[src/rtl/uart_tx_scheduler.sv]
// uart_tx_scheduler
//   Shares one UART_TX between NUM_REQ byte sources with round-robin
//   arbitration. For each grant it latches the requester's byte and the parity
//   configuration, strobes DATA_VALID for one cycle, and follows TX_BUSY to
//   decide when the frame is over. The requester is then acknowledged. If
//   TX_BUSY never rises, the acknowledge comes with ERR after a timeout.
//
// Ports
//   CLK, RST      system clock (rising edge), async active-low reset
//   REQ           per-requester level request, held until its ACK
//   REQ_DATA      flattened bytes, requester i at [i*DATA_WIDTH +: DATA_WIDTH]
//   CFG_PAR_EN    parity enable, sampled at grant
//   CFG_PAR_TYP   parity type, sampled at grant
//   TX_BUSY       busy output of UART_TX
//   P_DATA        latched byte to UART_TX
//   DATA_VALID    one-cycle start strobe to UART_TX
//   PAR_EN        latched parity enable
//   PAR_TYP       latched parity type
//   ACK           one-hot, one-cycle completion pulse
//   ERR           one-cycle timeout flag, coincident with ACK
//   GRANT_ID      current or last granted requester
//   SCHED_BUSY    high whenever the FSM is not in IDLE
//
// state     | meaning
// ----------+----------------------------------------------------------
// IDLE      | waiting for a request while the transmitter is free
// ISSUE     | DATA_VALID strobe cycle; timeout counter cleared
// WAIT_BUSY | waiting for TX_BUSY to rise, timeout counter running
// WAIT_DONE | frame in progress; a falling TX_BUSY ends the frame
module uart_tx_scheduler #(
  parameter int NUM_REQ      = 4,
  parameter int DATA_WIDTH   = 8,
  parameter int BUSY_TIMEOUT = 16,
  localparam int IDW = (NUM_REQ > 1) ? $clog2(NUM_REQ) : 1,
  localparam int CW  = (BUSY_TIMEOUT > 1) ? $clog2(BUSY_TIMEOUT) : 1
) (
  input  logic                          CLK,
  input  logic                          RST,
  input  logic [NUM_REQ-1:0]            REQ,
  input  logic [NUM_REQ*DATA_WIDTH-1:0] REQ_DATA,
  input  logic                          CFG_PAR_EN,
  input  logic                          CFG_PAR_TYP,
  input  logic                          TX_BUSY,
  output logic [DATA_WIDTH-1:0]         P_DATA,
  output logic                          DATA_VALID,
  output logic                          PAR_EN,
  output logic                          PAR_TYP,
  output logic [NUM_REQ-1:0]            ACK,
  output logic                          ERR,
  output logic [IDW-1:0]                GRANT_ID,
  output logic                          SCHED_BUSY
);

  typedef enum logic [1:0] {IDLE, ISSUE, WAIT_BUSY, WAIT_DONE} state_t;

  localparam logic [IDW:0]  NREQ_W   = (IDW+1)'(NUM_REQ);
  localparam logic [CW-1:0] CNT_LAST = CW'(BUSY_TIMEOUT - 1);

  state_t                  state;
  logic [IDW-1:0]          last;
  logic [CW-1:0]           cnt;
  logic [CW-1:0]           cnt_next;
  logic                    pick_found;
  logic [IDW-1:0]          pick_idx;
  logic [IDW:0]            rr_sum;
  logic [IDW-1:0]          rr_idx;
  logic [DATA_WIDTH-1:0]   pick_data;
  logic [NUM_REQ-1:0]      ack_mask;

  assign cnt_next = cnt + 1'b1;

  // Round-robin search starting just after the last served requester.
  // last < NUM_REQ and k <= NUM_REQ, so a single subtraction handles wrap.
  always_comb begin
    pick_found = 1'b0;
    pick_idx   = '0;
    rr_sum     = '0;
    rr_idx     = '0;
    for (int k = 1; k <= NUM_REQ; k++) begin
      rr_sum = {1'b0, last} + (IDW+1)'(k);
      if (rr_sum >= NREQ_W) rr_sum = rr_sum - NREQ_W;
      rr_idx = rr_sum[IDW-1:0];
      if (!pick_found && REQ[rr_idx]) begin
        pick_found = 1'b1;
        pick_idx   = rr_idx;
      end
    end
  end

  always_comb begin
    pick_data = '0;
    for (int k = 0; k < NUM_REQ; k++) begin
      if (pick_idx == IDW'(k)) pick_data = REQ_DATA[k*DATA_WIDTH +: DATA_WIDTH];
    end
  end

  always_comb begin
    ack_mask = '0;
    for (int k = 0; k < NUM_REQ; k++) begin
      ack_mask[k] = (GRANT_ID == IDW'(k));
    end
  end

  always_ff @(posedge CLK or negedge RST) begin
    if (!RST) begin
      state      <= IDLE;
      last       <= IDW'(NUM_REQ - 1);
      cnt        <= '0;
      P_DATA     <= '0;
      DATA_VALID <= 1'b0;
      PAR_EN     <= 1'b0;
      PAR_TYP    <= 1'b0;
      ACK        <= '0;
      ERR        <= 1'b0;
      GRANT_ID   <= '0;
      SCHED_BUSY <= 1'b0;
    end else begin
      DATA_VALID <= 1'b0;
      ACK        <= '0;
      ERR        <= 1'b0;
      case (state)
        IDLE: begin
          // The ACK cycle itself is spent in IDLE without arbitrating: the
          // acknowledged requester may still show its stale REQ here.
          if (ACK == '0 && pick_found && !TX_BUSY) begin
            state      <= ISSUE;
            GRANT_ID   <= pick_idx;
            P_DATA     <= pick_data;
            PAR_EN     <= CFG_PAR_EN;
            PAR_TYP    <= CFG_PAR_TYP;
            DATA_VALID <= 1'b1;
            SCHED_BUSY <= 1'b1;
          end
        end
        ISSUE: begin
          cnt   <= '0;
          state <= WAIT_BUSY;
        end
        WAIT_BUSY: begin
          if (TX_BUSY) begin
            state <= WAIT_DONE;
          end else begin
            cnt <= cnt_next;
            if (cnt_next == CNT_LAST) begin
              ACK        <= ack_mask;
              ERR        <= 1'b1;
              last       <= GRANT_ID;
              state      <= IDLE;
              SCHED_BUSY <= 1'b0;
            end
          end
        end
        WAIT_DONE: begin
          if (!TX_BUSY) begin
            ACK        <= ack_mask;
            last       <= GRANT_ID;
            state      <= IDLE;
            SCHED_BUSY <= 1'b0;
          end
        end
        default: begin
          state      <= IDLE;
          SCHED_BUSY <= 1'b0;
        end
      endcase
    end
  end

endmodule

[config.mk]
export PLATFORM = ihp-sg13g2
export DESIGN_NAME = uart_tx_scheduler
export DESIGN_NICKNAME = d
export VERILOG_FILES = /design/src/rtl/uart_tx_scheduler.sv
export SDC_FILE = /design/constraint.sdc
export NUM_CORES = 1
export LEC_CHECK = 0
export ABC_CLOCK_PERIOD_IN_PS = 1200
export BUFFER_PORTS_ARGS = -buffer_cell sg13g2_buf_2
export CORE_MARGIN = 24
export CORE_UTILIZATION = 45
export DETAILED_ROUTE_END_ITERATION = 8
export PLACE_DENSITY = 0.77
export SLEW_MARGIN = 0
export SYNTH_ARGS = -nofsm -noshare
export SYNTH_HDL_FRONTEND = slang
export SYNTH_SLANG_ARGS = --single-unit
[constraint.sdc]
create_clock -name CLK -period 1.2 [get_ports CLK]
set_clock_uncertainty 0.15 [all_clocks]
set_input_delay 0.12 -clock CLK [delete_from_list [all_inputs] [get_ports CLK]]
set_output_delay 0.12 -clock CLK [all_outputs]
set_load 0.005 [all_outputs]
==> results by group, run 1 <==
Placement
  • Placed Area: 0.00334 mm2
  • Placed instance count: 220
  • Pre-CTS setup slack: -0.133 ns
  • Routability cong.: 0.599
  • I/O Buffers: 59
  • Detail Placement HPWL: 5350 um

Floorplanning
  • Starting Density: 47.3%
  • Die Span Y: 123 um
  • Ports: 60
  • Row Count: 19
  • Area of the die: 0.0152 mm2
  • Num tapcells: 0
  • Core area: 0.00541 mm2
  • Die Width: 123 um

Logic synthesis
  • Most common cell in the netlist: dfrbpq_1
  • Register area share after synthesis: 51.6%
  • Top_reg_cell synth: dfrbpq_1
  • Syn_area_per_cell: 19.0 um2
  • Top post-synthesis cells by area: dfrbpq_1, mux4_1, mux2_1
  • Top cells by count, synth: dfrbpq_1, o21ai_1, inv_1
  • Yosys top cell by area: dfrbpq_1
  • Netlist cell types: 28
  • Net count of the mapped netlist: 176
  • Top-area cell type share of the netlist area: 51.6%
  • #FFs+latches synth: 27
  • Synthesized cell area: 0.00256 mm2
  • Syn. warnings: 1
  • Post-synthesis cell count: 135

STA
  • Setup ws final: -0.0744 ns
  • Worst-Margin Slew: 0.245 ns
  • Worst hold margin: 0.0220 ns
  • Final hold vios: 0
  • Final slew viol count: 0
  • Worst relative slew slack: 90.2%
  • FMAX: 785 MHz
  • Max-fanout violation count: 0
  • RSZ-0062 raised after global routing: yes
  • Tcrit/Tclk final: 106%
  • Final count of negative-setup-slack endpoints: 8
  • Post-layout min period: 1.27 ns

Global routing
  • First-pass GRT wire length: 10100 um
  • Metal3 usage: 7.97%
  • Largest net degree at the start of global routing: 9
  • Metal4 Usage GRT: 0.0903%
  • All-Layer GR Usage: 5.99%
  • Grt Metal2 use: 17.0%
  • Top Usage Layer GRT: Metal2
  • Grt ovf: 0
  • Number of global-route vias before repair: 1441
  • Initial antenna violation count: 0

Clocking
  • Clk sinks: 27
  • Clock buffer depth: 2
  • Worst skew pair latency: 0.20 ns
  • Htree depth: 2
  • Root Buffer Master: buf_4
  • CTS clk-pin slew, worst paths: 0.05 ns
  • CTS tree: done
  • CTS Buf Count: 5

Route
  • WL final: 6630 um
  • Router iterations before antenna repair: 4
  • Vias post-DR: 1347
  • Post-DRT Antenna Nets: 0
  • Via density: 5.59
  • WL/cell: 27.5 um
  • Detailed Route Iter0 Violations: 104
  • Number of remaining DRC errors: 0

Finish
  • Layout area overhead: 43.3%
  • Antenna diodes: 0
  • Share of cells above drive strength 1: 37.8%
  • Final non-filler cell total: 241
  • FILL cells: 257
  • Final nets: 283
  • Final Instance Area: 0.00367 mm2

Pwr
  • P per Cell Area: 953 mW/mm2
  • LEAKAGE: 137 nW
  • Peak VDD IR: 8.37 mV
  • Design Power: 3.50 mW

Critical path
  • Critical path peak fanout: 5
  • Crit-path leading delay family: multiplexers
  • Worst endpoint required time: 1.13 ns
  • Worst setup SP type: flip-flop
  • Buf/Inv on CP: 1
  • Critical path's slowest cell: mux4_1
  • Worst path cell trace: and2_1 > a221oi_1 > buf_4 > mux4_1 > mux2_1
  • CP Data Arrival Time: 1.21 ns
  • CP Capture Type: flip-flop
  • Critical path type: reg -> reg
  • Critical Path Max Stage Delay: 0.24 ns

Outcome
  • Status: complete, but fails checks
  • Failing checks: negative setup slack

Worst hold path
  • Worst Hold Class: in -> reg

Flow run
  • Max cap viols: 0
repair_timing:
item	in CTS	in global routing
hold buffers	4	0
endpoints found under the setup margin	18	20
setup buffers	7	7
endpoints found under the hold margin	7	0
pin swaps	8	7
resized for setup	8	13
flip-flops by register name, indices dropped and copies added, names as in the netlist, 2 cells and up:
signal,count
last,2
state,2
GRANT_ID,2
P_DATA,8
ACK,4
cnt,4
cells by family after synthesis:
family,Yosys count,share of synthesized area (%)
flip-flops,27,51.6
AO/OA/AOI/OAI,29,11.5
multiplexers,14,14.6
buffers and inverters,17,5.52
AND/OR/NAND/NOR,48,16.8
cells in the final DEF, fill, tap and decap left out, drive strengths merged:
cell	Yosys	final
a21oi	8	8
o21ai	15	15
or4	1	1
nand2b	3	3
nand3b	1	1
and3	1	1
or2	2	2
and2	6	6
dfrbpq	27	27
mux2	8	8
nand4	1	1
nor2b	1	1
dlygate4sd3	0	4
nor2	7	7
mux4	6	6
inv	11	12
nand3	5	5
buf	6	107
nor3	9	9
nand2	9	9
a221oi	5	5
a21o	1	1
nor4	2	2
worst paths after layout:
path                                         end                  start  slack, ns  cells past startpoint
min in group asynchronous   state[1]$_DFFE_PN0P_                    RST       0.35                      2
min reg2reg                P_DATA[5]$_DFFE_PN0P_  P_DATA[5]$_DFFE_PN0P_       0.16                      2
max in group asynchronous     cnt[2]$_DFFE_PN0P_                    RST       0.23                      3
max                        P_DATA[7]$_DFFE_PN0P_    last[0]$_DFFE_PN1P_      -0.07                      5
min                        P_DATA[5]$_DFFE_PN0P_           REQ_DATA[29]       0.02                      3
max reg2reg                P_DATA[7]$_DFFE_PN0P_    last[0]$_DFFE_PN1P_      -0.07                      5
power by group:
group	switching, mW	internal [mW]	total, mW
Clock	0.186	0.157	0.343
Combinational	0.549	0.771	1.32
Sequential	0.150	1.68	1.83
Total	0.886	2.61	3.50
metrics by stage:
stage / setup TNS [ns] / util (%)
after detailed placement: -1.02 / 61.6
final: -0.406 / 67.8
after floorplan: -0.0272 / -
after global placement: -0.274 / 61.6
after CTS: -0.327 / 66.1
after global routing: -1.07 / 67.8
worst reg2reg max path, stage by stage, from the launching register on:
cell and delay [ns]:
dfrbpq_2 0.21, and2_1 0.09, a221oi_1 0.18, buf_4 0.18, mux4_1 0.24, mux2_1 0.12
cell type report:
cell class / count / area, um2 / share of cell area, %
flip-flops and latches: 27 / 1330 / 36.2
multi-input cells: 91 / 1140 / 31.1
repair buffers: 106 / 1060 / 28.8
inverters: 11 / 65.3 / 1.78
clock buffers: 5 / 72.6 / 1.98
clock inverters: 1 / 5.44 / 0.148
routing by layer:
metal   share of wire [%]  wire length [um]  vias up
Metal1                  -                 -      726
Metal2                 63              4210      599
Metal3                 35              2340       22
Metal4                1.4                90        0
Metal5                  0                 0        -
No activity file was read; power rests on OpenSTA's default activity.
==> run 2: changes to the inputs <==
Settings changed: CORE_ASPECT_RATIO from default to 0.9, RECOVER_POWER from default to 50.
==> run 2 against run 1 <==
Net effect:
- highest routed layer unchanged
- clock-buffer cell count stayed put
- maximum frequency is 1.7% lower
- worst hold slack worse by 0.011 ns
- largest power group unchanged
- register-to-register slack worse by 0.02 ns
- the flow still finishes with violations (negative setup slack)
- critical path type unchanged
- final cell count is 0.41% higher
- sequential power hardly changed
- design area is 2.5% lower
- combinational power is 5% lower
- setup slack worse by 0.022 ns
- clock power hardly changed
==> results by group, run 2 (synthesis results as in run 1) <==
Floorplanning
  • Die Width: 128 um (was 123 um)
  • Die Span Y: 120 um (was 123 um)
  • Area of the die: 0.0153 mm2 (was 0.0152 mm2)
  • Core area: 0.00539 mm2 (was 0.00541 mm2)
  • Num tapcells: 0 (unchanged)
  • Starting Density: 47.5% (was 47.3%)
  • Ports: 60 (unchanged)
  • Row Count: 18 (was 19)

Outcome
  • Failing checks: negative setup slack (unchanged)
  • Status: complete, but fails checks (unchanged)

Finish
  • Fin util: 66.4% (was 67.8%)
  • Top Registers: P_DATA x8, ACK x4, cnt x4 (unchanged)
  • Final Instance Area: 0.00358 mm2 (was 0.00367 mm2)
  • Most frequent cells in the layout: buf_2, buf_1, dfrbpq_1 (unchanged)
  • Antenna diodes: 0 (unchanged)
  • Max FFs per register: 8 (unchanged)
  • Share of cells above drive strength 1: 32.2% (was 37.8%)
  • Top reg by flops: P_DATA (unchanged)
  • Final nets: 284 (was 283)
  • Layout area overhead: 39.7% (was 43.3%)
  • Commonest non-fill, non-tap cell in the layout: buf_2 (unchanged)

Route
  • Via density: 5.76 (was 5.59)
  • Router iterations before antenna repair: 4 (unchanged)
  • Vias post-DR: 1395 (was 1347)
  • Number of remaining DRC errors: 0 (unchanged)
  • Post-DRT Antenna Nets: 0 (unchanged)
  • WL final: 6450 um (was 6630 um)
  • Detailed Route Iter0 Violations: 155 (was 104)
  • WL/cell: 26.6 um (was 27.5 um)

Pwr
  • Sw Pwr: 0.855 mW (was 0.886 mW)
  • Peak VDD IR: 7.92 mV (was 8.37 mV)
  • P per Cell Area: 954 mW/mm2 (was 953 mW/mm2)
  • Internal power: 2.56 mW (was 2.61 mW)
  • Register share of total power: 53.4% (was 52.4%)
  • Sw Ratio: 25.0% (was 25.3%)
  • Clk pwr share: 10.1% (was 9.8%)
  • Logic pwr share: 36.5% (was 37.8%)
  • LEAKAGE: 135 nW (was 137 nW)

Clocking
  • Root Buffer Master: buf_4 (unchanged)
  • Clock buffer depth: 2 (unchanged)
  • CTS Buf Count: 5 (unchanged)
  • CTS clk-pin slew, worst paths: 0.05 ns (about the same)
  • CTS tree: done (unchanged)
  • Worst skew pair latency: 0.19 ns (was 0.20 ns)
  • Htree depth: 2 (unchanged)
  • Clk sinks: 27 (unchanged)

Critical path
  • Critical path peak fanout: 6 (was 5)
  • Worst endpoint required time: 1.13 ns (about the same)
  • Critical path type: reg -> reg (unchanged)
  • CP Data Arrival Time: 1.23 ns (was 1.21 ns)
  • CP Capture Type: flip-flop (unchanged)
  • Worst setup SP type: flip-flop (unchanged)

STA
  • Final slew viol count: 0 (unchanged)
  • Worst hold margin: 0.0105 ns (was 0.0220 ns)
  • FMAX: 771 MHz (was 785 MHz)
  • Tcrit/Tclk final: 108% (was 106%)
  • Worst relative slew slack: 88.5% (was 90.2%)
  • Setup ws final: -0.0968 ns (was -0.0744 ns)
  • Final hold vios: 0 (unchanged)
  • Final count of negative-setup-slack endpoints: 8 (unchanged)
  • Post-layout min period: 1.30 ns (was 1.27 ns)
  • RSZ-0062 raised after global routing: yes (unchanged)
  • Worst-Margin Slew: 0.288 ns (was 0.245 ns)
  • Max-fanout violation count: 0 (unchanged)

Placement
  • Routability cong.: 0.583 (was 0.599)
  • I/O Buffers: 59 (unchanged)
  • Pre-CTS setup slack: -0.151 ns (was -0.133 ns)
  • Detail Placement HPWL: 5270 um (was 5350 um)
  • Placed Area: 0.00335 mm2 (was 0.00334 mm2)

Flow run
  • Max cap viols: 0 (unchanged)

Global routing
  • All-Layer GR Usage: 5.78% (was 5.99%)
  • Largest net degree at the start of global routing: 9 (unchanged)
  • Grt ovf: 0 (unchanged)
  • Number of global-route vias before repair: 1393 (was 1441)
  • Initial antenna violation count: 0 (unchanged)
  • First-pass GRT wire length: 9620 um (was 10100 um)

Worst hold path
  • Worst Hold Class: in -> reg (unchanged)
run 2: stage by stage:
| stage | TNS [ns] | power, mW | std cells |
|---|---|---|---|
| 2_1_floorplan | -0.0272 | 2.49 | 135 |
| 3_3_place_gp | -0.391 | 2.95 | 222 |
| 3_5_place_dp | -1.02 | 3.00 | 222 |
| 4_1_cts | -0.436 | 3.39 | 232 |
| 5_1_grt | -1.31 | 3.60 | 242 |
| 6_report | -0.679 | 3.41 | 242 |
run 2: power by group through the flow:
stage               logic (mW)  clock network [mW]  registers, mW
floorplan                0.666                   0           1.82
global placement          1.12                   0           1.83
detailed placement        1.17                   0           1.83
CTS                       1.21               0.354           1.82
global route              1.36               0.388           1.86
finish                    1.25               0.343           1.82
run 2: final cells by class:
cell class / instances / area [um2]
Sequential cell: 27 / 1320
Fill cell: 276 / 1810
Timing Repair Buffer: 107 / 1000
Inverter: 11 / 65.3
Clock buffer: 5 / 72.6
Clock inverter: 1 / 5.44
Multi-Input combinational cell: 91 / 1110
run 2: final timing paths:
| path | start | to | slack [ns] | depth (start not counted) |
|---|---|---|---|---|
| worst max-delay path | last[0]$_DFFE_PN1P_ | P_DATA[0]$_DFFE_PN0P_ | -0.1 | 6 |
| max in group asynchronous | RST | GRANT_ID[1]$_DFFE_PN0P_ | 0.54 | 2 |
| min in group asynchronous | RST | P_DATA[3]$_DFFE_PN0P_ | 0.10 | 1 |
| worst min-delay path | TX_BUSY | cnt[0]$_DFFE_PN0P_ | 0.01 | 4 |
| worst max register to register | last[0]$_DFFE_PN1P_ | P_DATA[0]$_DFFE_PN0P_ | -0.1 | 6 |
| worst min register to register | P_DATA[1]$_DFFE_PN0P_ | P_DATA[1]$_DFFE_PN0P_ | 0.17 | 1 |
run 2: worst max-delay path, cell delays in order (launching register included):
cell      delay, ns
dfrbpq_2       0.20
and2_1         0.08
buf_1          0.07
a221oi_1       0.16
buf_4          0.18
mux4_1         0.23
mux2_1         0.11
run 2: repair_timing:
action                                  4_1_cts  5_1_grt
resized for setup                             5        3
pin swaps                                     2        7
hold endpoints to repair                      2        0
endpoints found under the setup margin       11       18
setup buffers                                 2       10
hold buffers                                  2        0
run 2: metal layers:
metal   up-vias  track usage (%)  wire [um]
Metal5        -                0          0
Metal4        0           0.0926        249
Metal3       43             8.26       2570
Metal2      622             15.7       3630
Metal1      730                -          -
==> run 3: changes to the inputs <==
Settings changed: CORE_UTILIZATION 45 to 35, PLACE_DENSITY 0.77 to default.
==> run 3 against run 2 <==
Net effect:
- the flow still finishes with violations (negative setup slack)
- via count shrank 6.8%
- wire length decreased by 5.1%
- clock-buffer cell count unchanged
- non-clock buffer count down 1
- design area up 0.51%
- maximum frequency grew 0.67%
- worst hold slack better by 0.0013 ns
- critical endpoint unchanged
==> results by group, run 3 (synthesis results as in run 1) <==
Route
  • WL final: 6120 um (was 6450 um)
  • Post-DRT Antenna Nets: 0 (unchanged)
  • Number of remaining DRC errors: 0 (unchanged)
  • Detailed Route Iter0 Violations: 80 (was 155)
  • WL/cell: 25.4 um (was 26.6 um)
  • Vias post-DR: 1300 (was 1395)
  • Router iterations before antenna repair: 4 (unchanged)
  • Via density: 5.39 (was 5.76)

Critical path
  • R2r setup slk: -0.09 ns (was -0.1 ns)
  • CP Capture Type: flip-flop (unchanged)
  • Worst setup SP type: flip-flop (unchanged)
  • Critical path peak fanout: 6 (unchanged)
  • Reg2reg path depth: 6 (unchanged)
  • Critical path type: reg -> reg (unchanged)
  • Worst endpoint required time: 1.13 ns (about the same)
  • Worst R2R Start: last[0]$_DFFE_PN1P_ (unchanged)
  • R2R Path End: P_DATA[0]$_DFFE_PN0P_ (unchanged)
  • CP Data Arrival Time: 1.22 ns (was 1.23 ns)

STA
  • Final count of negative-setup-slack endpoints: 9 (was 8)
  • Max-fanout violation count: 0 (unchanged)
  • Tcrit/Tclk final: 107% (was 108%)
  • Worst relative slew slack: 89.2% (was 88.5%)
  • Worst-Margin Slew: 0.272 ns (was 0.288 ns)
  • Setup ws final: -0.0882 ns (was -0.0968 ns)
  • Post-layout min period: 1.29 ns (was 1.30 ns)
  • Final slew viol count: 0 (unchanged)
  • FMAX: 776 MHz (was 771 MHz)
  • RSZ-0062 raised after global routing: yes (unchanged)
  • Final hold vios: 0 (unchanged)
  • Worst hold margin: 0.0118 ns (was 0.0105 ns)

Floorplanning
  • Die Width: 138 um (was 128 um)
  • Die Span Y: 129 um (was 120 um)
  • Ports: 60 (unchanged)
  • Starting Density: 37.8% (was 47.5%)
  • Area of the die: 0.0178 mm2 (was 0.0153 mm2)
  • Num tapcells: 0 (unchanged)
  • Core area: 0.00679 mm2 (was 0.00539 mm2)
  • Row Count: 20 (was 18)

Flow run
  • Max cap viols: 0 (unchanged)

Pwr
  • P per Cell Area: 945 mW/mm2 (was 954 mW/mm2)
  • Peak VDD IR: 8.66 mV (was 7.92 mV)
  • LEAKAGE: 222 nW (was 135 nW)

Clocking
  • Htree depth: 2 (unchanged)
  • Clock buffer depth: 2 (unchanged)
  • CTS clk-pin slew, worst paths: 0.05 ns (about the same)
  • CTS Buf Count: 5 (unchanged)
  • Worst skew pair latency: 0.19 ns (about the same)
  • CTS tree: done (unchanged)
  • Root Buffer Master: buf_4 (unchanged)
  • Clk sinks: 27 (unchanged)

Worst hold path
  • Worst Hold Class: in -> reg (unchanged)
  • Hold path cells: 3 (was 4)
  • HP Start: REQ_DATA[29] (was TX_BUSY)
  • Hold worst-path end: P_DATA[5]$_DFFE_PN0P_ (was cnt[0]$_DFFE_PN0P_)

Finish
  • Top Registers: P_DATA x8, ACK x4, cnt x4 (unchanged)
  • Top reg by flops: P_DATA (unchanged)
  • Share of cells above drive strength 1: 31.5% (was 32.2%)
  • Most frequent cells in the layout: buf_2, buf_1, dfrbpq_1 (unchanged)
  • Final non-filler cell total: 241 (was 242)
  • Layout area overhead: 40.4% (was 39.7%)
  • Max FFs per register: 8 (unchanged)
  • Commonest non-fill, non-tap cell in the layout: buf_2 (unchanged)
  • Antenna diodes: 0 (unchanged)
  • Final nets: 283 (was 284)

Placement
  • Routability cong.: 0.549 (was 0.583)
  • Pre-CTS setup slack: -0.0854 ns (was -0.151 ns)
  • Detail Placement HPWL: 5070 um (was 5270 um)
  • I/O Buffers: 59 (unchanged)
  • Placed instance count: 224 (was 222)

Global routing
  • All-Layer GR Usage: 4.68% (was 5.78%)
  • Grt ovf: 0 (unchanged)
  • First-pass GRT wire length: 9220 um (was 9620 um)
  • Number of global-route vias before repair: 1428 (was 1393)
  • Largest net degree at the start of global routing: 9 (unchanged)
  • Initial antenna violation count: 0 (unchanged)

Outcome
  • Status: complete, but fails checks (unchanged)
  • Failing checks: negative setup slack (unchanged)
-- run 3: worst max path at each step --
stage / startpoint / endpoint / slack (ns) / depth (start not counted)
floorplan: last[0]$_DFFE_PN1P_ / P_DATA[2]$_DFFE_PN0P_ / -0.03 / 6
global placement: REQ[3] / P_DATA[7]$_DFFE_PN0P_ / -0.08 / 7
detailed placement: REQ[3] / P_DATA[7]$_DFFE_PN0P_ / -0.09 / 7
CTS: last[0]$_DFFE_PN1P_ / P_DATA[1]$_DFFE_PN0P_ / -0.05 / 6
global route: last[0]$_DFFE_PN1P_ / P_DATA[7]$_DFFE_PN0P_ / -0.17 / 6
finish: last[0]$_DFFE_PN1P_ / P_DATA[0]$_DFFE_PN0P_ / -0.09 / 6
-- run 3: metal layers --
| layer | track usage, % | part of all wire [%] | routed length, um | up-vias |
|---|---|---|---|---|
| Metal1 | - | - | - | 726 |
| Metal2 | 11.9 | 59 | 3600 | 570 |
| Metal3 | 7.43 | 41 | 2510 | 4 |
| Metal4 | 0 | 0.15 | 9 | 0 |
| Metal5 | 0 | 0 | 0 | - |
-- run 3: power breakdown --
group          switching (mW)  internal [mW]  total [mW]
sequential              0.134           1.68        1.81
combinational           0.517          0.738        1.25
clock                   0.179          0.157       0.336
total                   0.830           2.57        3.40
-- run 3: final cells by class --
class	count	area (um2)
repair buffers	106	1020
fillers	391	3190
clock inverters	1	5.44
flip-flops and latches	27	1320
multi-input cells	91	1110
clock buffers	5	72.6
inverters	11	65.3
-- run 3: per-stage QoR --
step	setup TNS (ns)	utilization (%)	power, mW	cell area (um2)
global placement	-0.517	49.1	2.95	3330
finish	-0.614	53.0	3.40	3600
detailed placement	-0.622	49.1	2.97	3330
floorplan	-0.0272	-	2.49	2570
CTS	-0.243	51.7	3.35	3510
global route	-1.37	53.0	3.61	3600
-- run 3: critical path, cell delays in order (launching register included) --
cell,delay (ns)
dfrbpq_2,0.20
and2_1,0.09
buf_1,0.07
a221oi_1,0.15
buf_4,0.17
mux4_1,0.24
mux2_1,0.11
-- run 3: repair_timing --
item | in CTS | in global routing
hold endpoints to repair | 3 | 0
resized for setup | 4 | 6
gates cloned | 0 | 0
hold buffers | 4 | 0
setup buffers | 2 | 5
endpoints found under the setup margin | 10 | 18
pin swaps | 6 | 8
